[src/rtl/lsu_ctrl_pkg.sv]
// Shared types and constants for the load/store unit controller:
// funct3 codes, FSM states, access size masks and the default ack timeout.
package lsu_pkg;

    localparam int DEFAULT_ACK_TIMEOUT = 255;

    // RV32I load/store width codes.
    typedef enum logic [2:0] {
        F3_B  = 3'b000,
        F3_H  = 3'b001,
        F3_W  = 3'b010,
        F3_BU = 3'b100,
        F3_HU = 3'b101
    } funct3_e;

    typedef enum logic [1:0] {
        S_IDLE = 2'd0,
        S_ACC0 = 2'd1,
        S_ACC1 = 2'd2,
        S_RESP = 2'd3
    } state_e;

    // Byte-enable patterns for an aligned access of each size.
    localparam logic [3:0] MASK_NONE = 4'b0000;
    localparam logic [3:0] MASK_B    = 4'b0001;
    localparam logic [3:0] MASK_H    = 4'b0011;
    localparam logic [3:0] MASK_W    = 4'b1111;

    // Size mask for an operation; MASK_NONE marks an illegal funct3.
    function automatic logic [3:0] size_mask(input logic store, input logic [2:0] funct3);
        case (funct3)
            F3_B:    return MASK_B;
            F3_H:    return MASK_H;
            F3_W:    return MASK_W;
            F3_BU:   return store ? MASK_NONE : MASK_B;
            F3_HU:   return store ? MASK_NONE : MASK_H;
            default: return MASK_NONE;
        endcase
    endfunction

    // Halfwords need an even address, words a multiple of four.
    function automatic logic is_misaligned(input logic [3:0] mask, input logic [1:0] offset);
        return ((mask == MASK_H) && offset[0]) || ((mask == MASK_W) && (offset != 2'b00));
    endfunction

endpackage

[src/rtl/lsu_ctrl_load_align.sv]
// Load data extraction: selects the addressed bytes out of the (up to two)
// memory words, then sign- or zero-extends according to funct3.
// Only the low 24 bits of the second word can ever land in the result,
// so the input window is 56 bits wide.
module load_align
    import lsu_pkg::*;
(
    input  logic [55:0] rdata,
    input  logic [1:0]  offset,
    input  logic [2:0]  funct3,
    output logic [31:0] data
);

    logic [7:0] lane [7];
    logic [7:0] win  [4];

    genvar gi;
    generate
        for (gi = 0; gi < 7; gi++) begin : g_lane
            assign lane[gi] = rdata[8*gi +: 8];
        end
        // win[n] is the n-th byte at or after the request address.
        for (gi = 0; gi < 4; gi++) begin : g_win
            assign win[gi] = lane[3'(gi) + {1'b0, offset}];
        end
    endgenerate

    // Truncate to the access size and extend to 32 bits.
    always_comb begin
        data = 32'h0;
        case (funct3)
            F3_B:    data = {{24{win[0][7]}}, win[0]};
            F3_H:    data = {{16{win[1][7]}}, win[1], win[0]};
            F3_W:    data = {win[3], win[2], win[1], win[0]};
            F3_BU:   data = {24'h0, win[0]};
            F3_HU:   data = {16'h0, win[1], win[0]};
            default: data = 32'h0;
        endcase
    end

endmodule

[src/rtl/lsu_ctrl.sv]
// Load/store unit controller: accepts one core request at a time, performs
// one or two word accesses on the data-memory port, and returns a single
// response with load data or an error flag.
// Optional feature macro: LSU_MISALIGN_SPLIT_EN -- when defined, misaligned
// halfword/word accesses are executed (split across two words if needed);
// when undefined they are answered with an error and never reach memory.
module lsu_ctrl
    import lsu_pkg::*;
#(
    parameter int ACK_TIMEOUT = DEFAULT_ACK_TIMEOUT
) (
    input  logic        clk,
    input  logic        reset,
    input  logic        req_valid,
    output logic        req_ready,
    input  logic        req_store,
    input  logic [2:0]  req_funct3,
    input  logic [31:0] req_addr,
    input  logic [31:0] req_wdata,
    output logic        rsp_valid,
    input  logic        rsp_ready,
    output logic [31:0] rsp_data,
    output logic        rsp_err,
    output logic        mem_req,
    output logic        mem_we,
    output logic [31:0] mem_addr,
    output logic [3:0]  mem_be,
    output logic [31:0] mem_wdata,
    input  logic        mem_ack,
    input  logic [31:0] mem_rdata
);

    localparam int               CNT_W    = $clog2(ACK_TIMEOUT + 1);
    localparam logic [CNT_W-1:0] CNT_LAST = CNT_W'(ACK_TIMEOUT - 1);

    state_e            state_reg, state_next;
    logic [31:0]       addr_reg;
    logic [31:0]       wdata_reg;
    logic [2:0]        funct3_reg;
    logic              store_reg;
    logic [31:0]       rdata0_reg;
    logic [31:0]       rsp_data_reg;
    logic              rsp_err_reg;
    logic [CNT_W-1:0]  wait_cnt_reg;

    // Request classification, evaluated on the live request fields.
    logic [3:0] req_mask;
    logic       reject;
    assign req_mask = size_mask(req_store, req_funct3);
`ifdef LSU_MISALIGN_SPLIT_EN
    assign reject = (req_mask == MASK_NONE);
`else
    assign reject = (req_mask == MASK_NONE) || is_misaligned(req_mask, req_addr[1:0]);
`endif

    // Access geometry, derived from the latched request.
    logic [3:0] cur_mask;
    logic [7:0] lane_mask;
    logic       spans;
    logic [4:0] shift_lo;
    logic [5:0] shift_hi;
    logic       in_access;
    logic       timeout;
    assign cur_mask  = size_mask(store_reg, funct3_reg);
    assign lane_mask = {4'b0000, cur_mask} << addr_reg[1:0];
    assign spans     = |lane_mask[7:4];
    assign shift_lo  = {addr_reg[1:0], 3'b000};
    assign shift_hi  = 6'd32 - {1'b0, shift_lo};
    assign in_access = (state_reg == S_ACC0) || (state_reg == S_ACC1);
    assign timeout   = (wait_cnt_reg == CNT_LAST);

    // In ACC1 the first word comes from the capture register and the second
    // from the bus; otherwise the bus word is the only one.
    logic [31:0] rdata_lo;
    logic [23:0] rdata_hi;
    logic [31:0] load_data;
    assign rdata_lo = (state_reg == S_ACC1) ? rdata0_reg : mem_rdata;
    assign rdata_hi = (state_reg == S_ACC1) ? mem_rdata[23:0] : 24'h0;

    load_align u_load_align (
        .rdata  ({rdata_hi, rdata_lo}),
        .offset (addr_reg[1:0]),
        .funct3 (funct3_reg),
        .data   (load_data)
    );

    // State register.
    always_ff @(posedge clk) begin
        if (reset) begin
            state_reg <= S_IDLE;
        end else begin
            state_reg <= state_next;
        end
    end

    // Next-state logic; an ack always wins over a coincident timeout.
    always_comb begin
        state_next = state_reg;
        case (state_reg)
            S_IDLE: if (req_valid) state_next = reject ? S_RESP : S_ACC0;
            S_ACC0: begin
                if (mem_ack)      state_next = spans ? S_ACC1 : S_RESP;
                else if (timeout) state_next = S_RESP;
            end
            S_ACC1: if (mem_ack || timeout) state_next = S_RESP;
            S_RESP: if (rsp_ready) state_next = S_IDLE;
            default: state_next = S_IDLE;
        endcase
    end

    // Output decode; memory fields depend only on state and latched request,
    // so they stay put for as long as an access waits for its ack.
    always_comb begin
        req_ready = 1'b0;
        rsp_valid = 1'b0;
        mem_req   = 1'b0;
        mem_we    = 1'b0;
        mem_addr  = 32'h0;
        mem_be    = 4'h0;
        mem_wdata = 32'h0;
        case (state_reg)
            S_IDLE: req_ready = 1'b1;
            S_ACC0: begin
                mem_req   = 1'b1;
                mem_we    = store_reg;
                mem_addr  = {addr_reg[31:2], 2'b00};
                mem_be    = lane_mask[3:0];
                mem_wdata = wdata_reg << shift_lo;
            end
            S_ACC1: begin
                mem_req   = 1'b1;
                mem_we    = store_reg;
                mem_addr  = {addr_reg[31:2] + 30'd1, 2'b00};
                mem_be    = lane_mask[7:4];
                mem_wdata = wdata_reg >> shift_hi;
            end
            S_RESP: rsp_valid = 1'b1;
            default: ;
        endcase
    end

    // Wait counter: cleared on entering an access state, counts ackless cycles.
    always_ff @(posedge clk) begin
        if (reset) begin
            wait_cnt_reg <= '0;
        end else if ((state_next != state_reg) &&
                     ((state_next == S_ACC0) || (state_next == S_ACC1))) begin
            wait_cnt_reg <= '0;
        end else if (in_access && !mem_ack) begin
            wait_cnt_reg <= wait_cnt_reg + 1'b1;
        end
    end

    // Request latch, first-word capture and response registers.
    always_ff @(posedge clk) begin
        if (reset) begin
            addr_reg     <= 32'h0;
            wdata_reg    <= 32'h0;
            funct3_reg   <= 3'b000;
            store_reg    <= 1'b0;
            rdata0_reg   <= 32'h0;
            rsp_data_reg <= 32'h0;
            rsp_err_reg  <= 1'b0;
        end else begin
            case (state_reg)
                S_IDLE: begin
                    if (req_valid) begin
                        addr_reg     <= req_addr;
                        wdata_reg    <= req_wdata;
                        funct3_reg   <= req_funct3;
                        store_reg    <= req_store;
                        rsp_data_reg <= 32'h0;
                        rsp_err_reg  <= reject;
                    end
                end
                S_ACC0: begin
                    if (mem_ack) begin
                        rdata0_reg <= mem_rdata;
                        if (!spans) rsp_data_reg <= store_reg ? 32'h0 : load_data;
                    end else if (timeout) begin
                        rsp_err_reg <= 1'b1;
                    end
                end
                S_ACC1: begin
                    if (mem_ack)      rsp_data_reg <= store_reg ? 32'h0 : load_data;
                    else if (timeout) rsp_err_reg  <= 1'b1;
                end
                default: ;
            endcase
        end
    end

    assign rsp_data = rsp_data_reg;
    assign rsp_err  = rsp_err_reg;

endmodule

[config.mk]
export PLATFORM = asap7
export DESIGN_NAME = lsu_ctrl
export DESIGN_NICKNAME = d
export VERILOG_FILES = /design/src/rtl/lsu_ctrl_pkg.sv /design/src/rtl/lsu_ctrl_load_align.sv /design/src/rtl/lsu_ctrl.sv
export SDC_FILE = /design/constraint.sdc
export NUM_CORES = 1
export LEC_CHECK = 0
export BUFFER_PORTS_ARGS = -buffer_cell BUFx2_ASAP7_75t_R
export CELL_PAD_IN_SITES_DETAIL_PLACEMENT = 2
export CELL_PAD_IN_SITES_GLOBAL_PLACEMENT = 2
export CORE_MARGIN = 2
export CORE_UTILIZATION = 30
export CORNER = WC
export CTS_CLUSTER_DIAMETER = 40
export DETAILED_ROUTE_END_ITERATION = 6
export PLACE_DENSITY_LB_ADDON = 0.1
export REMOVE_ABC_BUFFERS = 1
export SYNTH_ARGS = -nofsm -noshare
export SYNTH_HDL_FRONTEND = slang
export SYNTH_SLANG_ARGS = --single-unit
[constraint.sdc]
# times in ps, capacitances in fF
create_clock -name clk -period 751 [get_ports clk]
set_clock_uncertainty 10 [all_clocks]
set_input_delay 150.2 -clock clk [delete_from_list [all_inputs] [get_ports clk]]
set_output_delay 150.2 -clock clk [all_outputs]
set_load 0.5 [all_outputs]
Word level (Yosys, flattened, before mapping)
Index checks and enable logic that the tools add are counted.
{"block": "word_totals", "regBits": 143, "elab_cells": 119}
{"block": "op_classes", "add_sub_neg": 6, "order_cmp": 4, "eq_ne": 23, "n_shift": 3, "n_mux": 46, "bitwise": 4, "reduce_logical": 24}
{"operator": "$mux W32", "n": 6}
{"operator": "$pmux W32 S5", "n": 1}
{"operator": "$pmux W32 S2", "n": 2}
{"operator": "$bmux W8 S3", "n": 4}
{"operator": "$pmux W32 S3", "n": 1}
{"operator": "$mux W8", "n": 8}
{"operator": "$pmux W4 S5", "n": 2}
{"operator": "$shl A32 B5 Y32", "n": 1}
{"operator": "$shr A32 B6 Y32", "n": 1}
{"operator": "$add A30 B1 Y30 const B", "n": 1}
{"operator": "$mux W24", "n": 1}
{"operator": "$ge A4 B4 Y1 const B", "n": 4}
{"operator": "$mux W2", "n": 8}
{"operator": "$eq A3 B3 Y1 const B", "n": 4}
{"operator": "$not A3 Y4", "n": 3}
{"operator": "$mux W1", "n": 10}
{"operator": "$ne A2 B2 Y1 const B", "n": 5}
{"operator": "$add A8 B1 Y8 const B", "n": 1}
{"operator": "$eq A8 B8 Y1 const B", "n": 1}
{"operator": "$pmux W2 S4", "n": 1}
{"operator": "$pmux W4 S2", "n": 1}
{"operator": "$shl A4 B2 Y8", "n": 1}
{"operator": "$add A2 B2 Y3 const A", "n": 2}
{"operator": "$eq A2 B2 Y1 const B", "n": 3}
{"operator": "other kinds (24)", "n": 38}

Longest topological paths before layout
Gate-level depths: netlist of run 1.
{"block": "logic_depth", "word_depth": 13, "mapped_depth": 9, "ltp_nobuf": 7}

Hierarchy
A second synthesis of run 1 with hierarchy kept.
{"block": "hier_totals", "hier_cells": 1320, "area_unflattened_um2": 153.075}
{"mod": "lsu_ctrl", "instances": 1, "cells_per_inst": 1095, "area_each_um2": 131.220}
{"mod": "load_align", "instances": 1, "cells_per_inst": 225, "area_each_um2": 21.855}

Worst setup path before layout of run 1
OpenSTA, ideal clock, no wires.
{"block": "synth_timing", "path_type": "flip-flop to output port", "start": "register addr_reg[4]", "end": "output port mem_addr[27]", "t_arrival_ps": 479.4, "slack_ps": 111.4, "stages_incl_launch_ff": 8, "path_buffers": 1, "cell_sequence": "DFFHQNx1 OR3x1 OR5x1 BUFx3 OR3x1 OR5x1 XOR2x2 AND2x4"}
{"block": "synth_via", "elab_chain_len": 2}
{"item": "start, declared", "line_no": "lsu_ctrl.sv:37", "rtl": "logic [31:0] addr_reg;"}
{"item": "start signal, assigned", "line_no": "lsu_ctrl.sv:168", "rtl": "addr_reg <= req_addr;"}
{"item": "$add A30 B1 Y30", "line_no": "lsu_ctrl.sv:133", "rtl": "mem_addr = {addr_reg[31:2] + 30'd1, 2'b00};"}
{"item": "$pmux W32 S2", "line_no": "lsu_ctrl.sv:121", "rtl": "case (state_reg)"}
{"item": "end, declared", "line_no": "lsu_ctrl.sv:26", "rtl": "output logic [31:0] mem_addr,"}
Every way passes these cells.

Worst setup path after layout of run 1
{"block": "layout_timing", "start": "register addr_reg[14]", "end": "output port mem_addr[29]"}
The elaborated chain is that of the path after synthesis.

==> results of run 1 <==
## worst max-delay path, delay by kind of cell (launching register included)
family	cells	cell delay, ps
simple gates	5	288
flops	1	83
buf+inv	2	62
xor+xnor	1	49
## final cells by class
type | count | area (um2)
Fill cell | 2704 | 304
Tap cell | 158 | 4.61
Inverter | 85 | 3.82
Tie cell | 2 | 0.0875
Clock inverter | 2 | 0.146
Timing Repair Buffer | 270 | 20.5
Multi-Input combinational cell | 747 | 80.5
Clock buffer | 30 | 6.95
Sequential cell | 143 | 41.8
## synth_stat cells (15+ instances only)
cell type,instances,area share
OA222x2,16,0.020
AND2x2,88,0.054
INVx1,83,0.026
AOI21x1,16,0.013
OR4x1,15,0.011
OR3x1,41,0.025
OA211x2,129,0.11
AO221x1,28,0.029
NAND2x1,110,0.068
XOR2x2,24,0.027
AO22x1,16,0.015
AND3x1,43,0.027
AND4x1,20,0.014
AO21x1,68,0.042
OR2x2,17,0.011
AO32x1,32,0.026
BUFx2,209,0.11
DFFHQNx1,143,0.29
## logic make-up after synthesis
kind of cell | Yosys count | synth area share
xor gates and xnor gates | 29 | 0.0329
DFF | 143 | 0.294
other | 1 | 0.000309
AOI/OAI and AO/OA | 359 | 0.305
buffers and inverters | 300 | 0.138
and+or+nand+nor | 359 | 0.230
## worst min path at each step
| stage | slack, ps | endpoint | from | cells after the start |
|---|---|---|---|---|
| floorplan | 89 | wait_cnt_reg[3] | wait_cnt_reg[3] | 2 |
| detailed placement | 91 | rsp_data[9] | rsp_data[9] | 2 |
| global placement | 90 | rsp_data[11] | rsp_data[11] | 2 |
| CTS | 43 | state_reg[1] | reset | 2 |
| global route | 41 | state_reg[1] | reset | 2 |
| finish | 50 | state_reg[1] | reset | 2 |
## per-stage QoR
step,TNS [ps],utilization
after CTS,-53.3,0.341
after floorplan,-59856,-
final,-19.1,0.343
after global placement,0,0.321
after detailed placement,0,0.321
after global routing,-154,0.343
## repair_timing
action                                  CTS  global route
endpoints found under the hold margin     0             0
endpoints found under the setup margin   38            24
setup buffers                            25            10
pin swaps                                20             9
gates resized for setup                  12            11
## power groups by stage
stage / combinational [mW] / clock [mW] / sequential, mW
final: 0.256 / 0.230 / 0.242
after global routing: 0.272 / 0.242 / 0.244
after CTS: 0.257 / 0.235 / 0.242
after global placement: 0.248 / 0 / 0.250
after detailed placement: 0.249 / 0 / 0.250
after floorplan: 0.193 / 0 / 0.251
## layer usage
| metal | global-route usage | vias up | share of wire |
|---|---|---|---|
| M1 | - | 4351 | - |
| M6 | 0 | 0 | 0 |
| M5 | 0.0284 | 0 | 0.040 |
| M4 | 0.0466 | 127 | 0.10 |
| M2 | 0.183 | 6498 | 0.42 |
| M7 | 0 | - | 0 |
| M3 | 0.150 | 534 | 0.44 |
==> flow_metrics.py, run 1 <==
metrics = {
    "outcome": {
        "status": "finished, violations left",
        "violations": "negative setup slack",
    },
    "logic_synthesis": {
        "yosys_warnings": 1,
        "synthFlopType": "DFFHQNx1",
        "synth_cells": 1191,
        "synth_area_per_cell_um2": 0.119,
        "synth_area_um2": 142,
        "ys_seq_elements": 143,
        "synthArstFlopShare": 0,
        "yosysSeqAreaShare": 0.294,
        "ys_types": 38,
    },
    "critical_path": {
        "start_kind": "flop",
        "worst_path_max_delay_cell": "OR5x1",
        "crit_fanout": 4,
        "reg2regPathDepth": 7,
        "timing.rr.start": "addr_reg[0]",
        "crit_start": "addr_reg[14]",
        "end_kind": "primary output",
        "crit_top_cell": "OR3x1",
        "path_cells": "OR3x1 -> OR5x1 -> OR3x1 -> BUFx3 -> OR3x1 -> XOR2x2 -> AND2x2 -> BUFx3",
        "critPathCapture": "mem_addr[29]",
        "worstPathArrival_ps": 600,
        "worstSetupPathType": "flop to primary output",
        "required_ps": 591,
        "r2r_slack_ps": 127,
        "reg2reg_to": "rsp_data[19]",
        "max_stage_delay_ps": 90,
    },
    "timing": {
        "holdWs_ps": 49.8,
        "drv_slew": 0,
        "setup_viol": 4,
        "setup_ws_ps": -9.10,
        "rsz0062_at_grt": "yes",
        "hold_violations": 0,
        "period_share": 1.01,
        "worst_pin_slew_ps": 274,
        "fmax_ghz": 1.32,
        "relSlewSlack": 0.144,
        "timing.final.crit_period_ps": 760,
    },
    "place": {
        "dp_hpwl_um": 3290,
        "numPortBuffers": 207,
        "postPlaceCellArea_um2": 148,
        "routabilityCongestion": 0.549,
        "post-place-ws_ps": 66.4,
        "placed_cells": 1370,
    },
    "power_and_ir_drop": {
        "clkPwrFrac": 0.316,
        "pwr-share-comb": 0.352,
        "power_leakage_nw": 2060,
        "power_density_nw_per_um2": 4600,
        "vdd_drop_max_uv": 2170,
        "p_int_mw": 0.496,
        "seqPwrFrac": 0.332,
        "switching_share": 0.317,
        "switchingPower_mw": 0.231,
        "finalPower_mw": 0.728,
    },
    "global_route": {
        "grt_pass1_vias": 10900,
        "grt_util_all_layers": 0.0828,
        "overflow": 0,
        "grt_first_pass_wirelength_um": 6780,
        "grt_max_degree": 65,
    },
    "cells_and_area": {
        "areaGrowthSynthToFinish_pct": 11.8,
        "fin_cells": 1437,
        "antenna_cells": 0,
        "final_cell_mix": "BUFx2 (247), DFFHQNx1 (139), OA211x2 (129)",
        "layout_commonest_cell": "BUFx2",
        "layout.nets": 1371,
        "final_area_um2": 158,
        "drive_above_1_share": 0.495,
    },
    "routing": {
        "drt_wl_total_um": 4630,
        "antenna_left": 0,
        "wire_per_inst_um": 3.22,
        "dr_total_vias": 11500,
        "route.m3.wl_um": 2060,
        "dr_wl_m4_um": 463,
        "drc_errors": 0,
        "wl_m2_um": 1930,
        "avgViaCountPerCell": 8.01,
        "firstDrtPassIters": 4,
        "drtIter0Drc": 327,
    },
    "clocking": {
        "cts_tree": "done",
        "clock_path_buffers": 2,
        "clk_latency_ps": 120,
        "clk_pin_slew_worst_paths_ps": 19,
        "cts.root.buffer_cell": "BUFx8",
        "hold_buffers": 0,
        "cts_buffers": 17,
        "htree_levels": 4,
        "tritoncts_num_sinks": 143,
    },
    "floorplanning": {
        "num_rows": 79,
        "start_util": 0.307,
        "io_pins": 210,
        "fp.dieH_um": 25.7,
        "dieArea_um2": 662,
        "fp.coreArea_um2": 462,
        "die_w_um": 25.7,
    },
    "min_path": {
        "hold_path_class": "primary input to flop",
    },
    "run": {
        "max_cap_violations": 0,
    },
}
Note: power is estimated with default switching activity, not from simulation.
==> run 2, diff against run 1 <==
--- a/config.mk
+++ b/config.mk
@@ -17,4 +17,7 @@
 export REMOVE_ABC_BUFFERS = 1
 export SYNTH_ARGS = -nofsm -noshare
 export SYNTH_HDL_FRONTEND = slang
+export SYNTH_HIERARCHICAL = 1
+export SYNTH_MINIMUM_KEEP_SIZE = 0
 export SYNTH_SLANG_ARGS = --single-unit
+export TNS_END_PERCENT = 20
==> constraint.sdc (replaced) <==
# times in ps, capacitances in fF
create_clock -name clk -period 751 [get_ports clk]
set_clock_uncertainty 10 [all_clocks]
set_input_delay 75.1 -clock clk [delete_from_list [all_inputs] [get_ports clk]]
set_output_delay 75.1 -clock clk [all_outputs]
set_load 0.5 [all_outputs]
==> flow_metrics.py, run 2 <==
metrics = {
    "min_path": {
        "hold_path_end": "rdata0_reg[15]",
        "hp-start": "mem_rdata[15]",
        "hold_path_class": "primary input to flop",
        "holdPathStages": 2,
    },
    "logic_synthesis": {
        "ys_types": 34,
        "yosys_warnings": 33,
        "yosysSeqAreaShare": 0.272,
        "synthMostInstantiatedCell": "BUFx2",
        "synth_area_um2": 153,
        "synthArstFlopShare": 0,
        "synth.top_cell.area_share": 0.272,
        "synth_commonest_cells": "BUFx2 (215), OA211x2 (171), NAND2x1 (155), DFFHQNx1 (143), INVx1 (86)",
        "synth_largest_area_cell": "DFFHQNx1",
        "synthTopCellsByArea": "DFFHQNx1 (27%), OA211x2 (13%), BUFx2 (10%), NAND2x1 (8.9%), AO21x1 (4.3%)",
        "synth_cells": 1320,
        "synthFlopType": "DFFHQNx1",
        "synth_area_per_cell_um2": 0.116,
        "ys_seq_elements": 143,
    },
    "routing": {
        "dr_wl_m4_um": 323,
        "firstDrtPassIters": 4,
        "route.m3.wl_um": 2120,
        "drc_errors": 0,
        "antenna_left": 0,
        "avgViaCountPerCell": 7.36,
        "drtIter0Drc": 264,
        "drt_wl_total_um": 4570,
        "wl_m2_um": 1920,
        "dr_total_vias": 12000,
        "wire_per_inst_um": 2.80,
    },
    "timing": {
        "setup_ws_ps": 12.4,
        "drv_slew": 0,
        "relSlewSlack": 0.121,
        "timing.final.crit_period_ps": 739,
        "rsz0062_at_grt": "yes",
        "period_share": 0.983,
        "hold_violations": 0,
        "setup_viol": 0,
        "worst_pin_slew_ps": 281,
        "holdWs_ps": 10.1,
        "fmax_ghz": 1.35,
    },
    "place": {
        "postPlaceCellArea_um2": 158,
        "post-place-ws_ps": 95.8,
        "numPortBuffers": 207,
        "dp_hpwl_um": 3220,
        "routabilityCongestion": 0.537,
    },
    "power_and_ir_drop": {
        "pwr-share-comb": 0.379,
        "vdd_drop_max_uv": 1430,
        "switchingPower_mw": 0.252,
        "clkPwrFrac": 0.303,
        "p_int_mw": 0.511,
        "power_leakage_nw": 2240,
        "finalPower_mw": 0.765,
        "seqPwrFrac": 0.317,
        "switching_share": 0.329,
        "power_density_nw_per_um2": 4420,
    },
    "critical_path": {
        "start_kind": "flop",
        "worstSetupPathType": "flop to primary output",
        "timing.rr.start": "state_reg[0]",
        "worstPathArrival_ps": 653,
        "r2r_slack_ps": 126,
        "reg2reg_to": "rsp_data[6]",
        "crit_fanout": 10,
        "reg2regPathDepth": 10,
        "required_ps": 666,
        "end_kind": "primary output",
    },
    "floorplanning": {
        "fp.coreArea_um2": 505,
        "start_util": 0.303,
        "dieArea_um2": 707,
        "io_pins": 210,
        "die_w_um": 26.6,
        "num_rows": 83,
        "fp.dieH_um": 26.6,
    },
    "clocking": {
        "cts_buffers": 17,
        "clk_pin_slew_worst_paths_ps": 18,
        "clk_latency_ps": 118,
        "tritoncts_num_sinks": 143,
        "htree_levels": 4,
        "cts.root.buffer_cell": "BUFx8",
        "cts_tree": "done",
        "clock_path_buffers": 2,
    },
    "cells_and_area": {
        "final_area_um2": 173,
        "antenna_cells": 0,
        "fill_cells": 3045,
        "areaGrowthSynthToFinish_pct": 13.2,
        "final_core_util": 0.343,
        "layout.nets": 1557,
        "layout_commonest_cell": "BUFx2",
        "drive_above_1_share": 0.505,
        "final_cell_mix": "BUFx2 (334), OA211x2 (171), NAND2x1 (155)",
    },
    "global_route": {
        "grt_first_pass_wirelength_um": 6840,
        "grt_max_degree": 80,
        "overflow": 0,
        "grt_util_all_layers": 0.0780,
        "grt_pass1_vias": 11800,
    },
    "outcome": {
        "status": "finished clean",
    },
    "run": {
        "max_cap_violations": 0,
    },
}
-- run 2: metrics by stage --
stage / TNS (ps) / cells
2_1_floorplan: -47116 / 1091
3_5_place_dp: 0 / 1494
6_report: 0 / 1630
3_3_place_gp: 0 / 1494
5_1_grt: -60.3 / 1630
4_1_cts: 0 / 1625
-- run 2: how the worst max path moves through the flow --
stage                      start           end  slack (ps)  cells past startpoint
floorplan           state_reg[1]   rsp_data[0]        -559                      5
global placement     addr_reg[5]  mem_addr[30]         101                      7
detailed placement   addr_reg[5]  mem_addr[30]          96                      7
CTS                  addr_reg[6]  mem_addr[19]           2                      8
global route         addr_reg[4]  mem_addr[30]         -15                      7
finish               addr_reg[4]  mem_addr[30]          12                      7
-- run 2: what timing repair did --
action,in CTS,in global routing
hold buffers,96,5
setup buffers,4,0
hold endpoints to repair,95,5
setup endpoints to repair,5,25
gates cloned,0,0
pin swaps,1,3
gates resized for setup,1,2
-- run 2: cell families (layout without fill, tap and decap cells) --
group                  after synthesis  count (layout)  share of synthesized area
buffers and inverters              318             461                      0.139
XOR/XNOR                            20              20                     0.0210
AND/OR/NAND/NOR                    444             444                      0.274
flip-flops                         143             143                      0.272
other                                1               2                   0.000286
AO/OA/AOI/OAI                      394             394                      0.294
-- run 2: power by group through the flow --
stage               Sequential (mW)  Clock [mW]  Combinational (mW)
finish                        0.243       0.232               0.290
global route                  0.245       0.244               0.310
CTS                           0.243       0.237               0.294
detailed placement            0.248           0               0.286
global placement              0.248           0               0.285
floorplan                     0.249           0               0.229
-- run 2: layer usage --
layer,share of wire,up-vias,GRT usage
M5,0.045,2,0.0275
M7,0,-,0
M1,-,4753,-
M4,0.071,148,0.0354
M2,0.42,6661,0.167
M6,0,0,0
M3,0.46,428,0.152
-- run 2: cell type report --
type / count / area (um2) / area share
multi-input cells: 858 / 90.1 / 0.520
flip-flops and latches: 143 / 41.7 / 0.241
repair buffers: 342 / 25.3 / 0.146
clock buffers: 29 / 6.97 / 0.0402
well taps: 166 / 4.84 / 0.0279
inverters: 88 / 4.01 / 0.0231
clock inverters: 2 / 0.146 / 0.000842
tie cells: 2 / 0.0875 / 0.000505
-- run 2: worst max-delay path, stage by stage, from the launching register on --
cell and delay [ps]:
DFFHQNx1 96, OR5x1 96, OR5x2 94, OR2x2 60
OR5x1 81, XOR2x2 54, AND2x4 26, BUFx2 26
==> run 3, diff against run 2 <==
--- a/config.mk
+++ b/config.mk
@@ -8,8 +8,9 @@
 export BUFFER_PORTS_ARGS = -buffer_cell BUFx2_ASAP7_75t_R
 export CELL_PAD_IN_SITES_DETAIL_PLACEMENT = 2
 export CELL_PAD_IN_SITES_GLOBAL_PLACEMENT = 2
+export CORE_ASPECT_RATIO = 0.9
 export CORE_MARGIN = 2
-export CORE_UTILIZATION = 30
+export CORE_UTILIZATION = 36
 export CORNER = WC
 export CTS_CLUSTER_DIAMETER = 40
 export DETAILED_ROUTE_END_ITERATION = 6
@@ -17,7 +18,5 @@
 export REMOVE_ABC_BUFFERS = 1
 export SYNTH_ARGS = -nofsm -noshare
 export SYNTH_HDL_FRONTEND = slang
-export SYNTH_HIERARCHICAL = 1
-export SYNTH_MINIMUM_KEEP_SIZE = 0
 export SYNTH_SLANG_ARGS = --single-unit
 export TNS_END_PERCENT = 20
==> flow_metrics.py, run 3 (synthesis results as in run 1) <==
metrics = {
    "place": {
        "routabilityCongestion": 0.548,
        "post-place-ws_ps": 141,
        "postPlaceCellArea_um2": 147,
        "placed_cells": 1343,
        "dp_hpwl_um": 3150,
        "numPortBuffers": 207,
    },
    "cells_and_area": {
        "layout_commonest_cell": "BUFx2",
        "final_area_um2": 161,
        "antenna_cells": 0,
        "fin_cells": 1485,
        "drive_above_1_share": 0.518,
        "final_core_util": 0.416,
        "final_cell_mix": "BUFx2 (330), DFFHQNx1 (139), OA211x2 (129)",
        "layout.nets": 1439,
        "areaGrowthSynthToFinish_pct": 13.9,
    },
    "timing": {
        "setup_ws_ps": 24.1,
        "fmax_ghz": 1.38,
        "setup_viol": 0,
        "holdWs_ps": 10.8,
        "period_share": 0.968,
        "relSlewSlack": 0.169,
        "hold_violations": 0,
        "timing.final.crit_period_ps": 727,
        "drv_slew": 0,
        "rsz0062_at_grt": "yes",
        "worst_pin_slew_ps": 266,
        "finalSetupTns_ps": 0,
    },
    "routing": {
        "dr_total_vias": 11900,
        "wire_per_inst_um": 3.07,
        "antenna_left": 0,
        "drtIter0Drc": 367,
        "drt_wl_total_um": 4560,
        "firstDrtPassIters": 4,
        "avgViaCountPerCell": 8.00,
        "drc_errors": 0,
    },
    "clocking": {
        "htree_levels": 4,
        "clk_latency_ps": 129,
        "tritoncts_num_sinks": 143,
        "cts_buffers": 17,
        "cts_tree": "done",
        "clock_path_buffers": 2,
        "clk_pin_slew_worst_paths_ps": 24,
        "cts.root.buffer_cell": "BUFx4",
    },
    "critical_path": {
        "cp_num_cells": 7,
        "worst_path_max_delay_cell": "DFFHQNx1",
        "max_stage_delay_ps": 106,
        "reg2regPathDepth": 7,
        "end_kind": "primary output",
        "path_cells": "OR5x1 -> OR2x2 -> OR4x1 -> OR5x1 -> XOR2x2 -> AND2x2 -> BUFx2",
        "start_kind": "flop",
        "worstSetupPathType": "flop to primary output",
        "crit_fanout": 6,
        "critPathBufInv": 1,
        "required_ps": 666,
        "path_delay_family": "simple AND/OR/NAND/NOR gates",
        "crit_top_cell": "OR5x1",
        "worstPathArrival_ps": 642,
    },
    "min_path": {
        "hold_path_class": "primary input to flop",
        "holdPathStages": 3,
    },
    "global_route": {
        "overflow": 0,
        "grt_pass1_vias": 11200,
        "grt_util_all_layers": 0.0941,
        "grt_first_pass_wirelength_um": 6760,
        "grt_max_degree": 77,
    },
    "outcome": {
        "status": "finished clean",
    },
    "floorplanning": {
        "start_util": 0.365,
        "io_pins": 210,
        "fp.coreArea_um2": 388,
        "die_w_um": 24.9,
        "num_rows": 69,
        "fp.dieH_um": 22.8,
        "dieArea_um2": 568,
    },
    "power_and_ir_drop": {
        "power_leakage_nw": 2070,
        "finalPower_mw": 0.708,
        "vdd_drop_max_uv": 1530,
        "power_density_nw_per_um2": 4380,
    },
    "run": {
        "max_cap_violations": 0,
    },
}
## run 3: path summary, 6_finish.rpt
check,startpoint,endpoint,slack (ps)
worst max-delay path,addr_reg[4],mem_addr[26],24
worst max register to register,state_reg[0],wait_cnt_reg[7],137
worst min-delay path,req_wdata[30],wdata_reg[30],11
worst min register to register,rsp_data[13],rsp_data[13],91
## run 3: layer usage
metal / up-vias / routed length [um] / GRT usage
M2: 6663 / 1880 / 0.213
M7: - / 0 / 0
M1: 4486 / - / -
M4: 135 / 412 / 0.0410
M5: 0 / 158 / 0.0253
M6: 0 / 0 / 0
M3: 596 / 2110 / 0.180
## run 3: worst reg2reg max path: stages (launching register included)
cell and delay [ps]:
DFFHQNx3 113, BUFx5 87, XNOR2x1 70, OR3x1 73, OR4x1 87, OR4x1 73
XOR2x2 54, AND2x2 28
## run 3: area by class of cell
type / instances / area, um2
clock buffers: 29 / 6.12
clock inverters: 3 / 0.219
fillers: 2526 / 227
inverters: 85 / 3.82
multi-input cells: 747 / 80.4
flip-flops and latches: 143 / 41.8
well taps: 138 / 4.02
tie cells: 2 / 0.0875
repair buffers: 338 / 24.9
## run 3: timing repair
item | in CTS | in global routing
resized for setup | 0 | 3
endpoints found under the hold margin | 97 | 0
setup buffers | 3 | 10
hold buffers | 97 | 0
gates cloned | 0 | 0
endpoints found under the setup margin | 1 | 12
pin swaps | 0 | 3
## run 3: report_power, final
part	switching, mW	internal (mW)	total, mW
clock	0.0732	0.134	0.208
sequential	0.0240	0.218	0.242
combinational	0.128	0.129	0.258
total	0.225	0.481	0.708
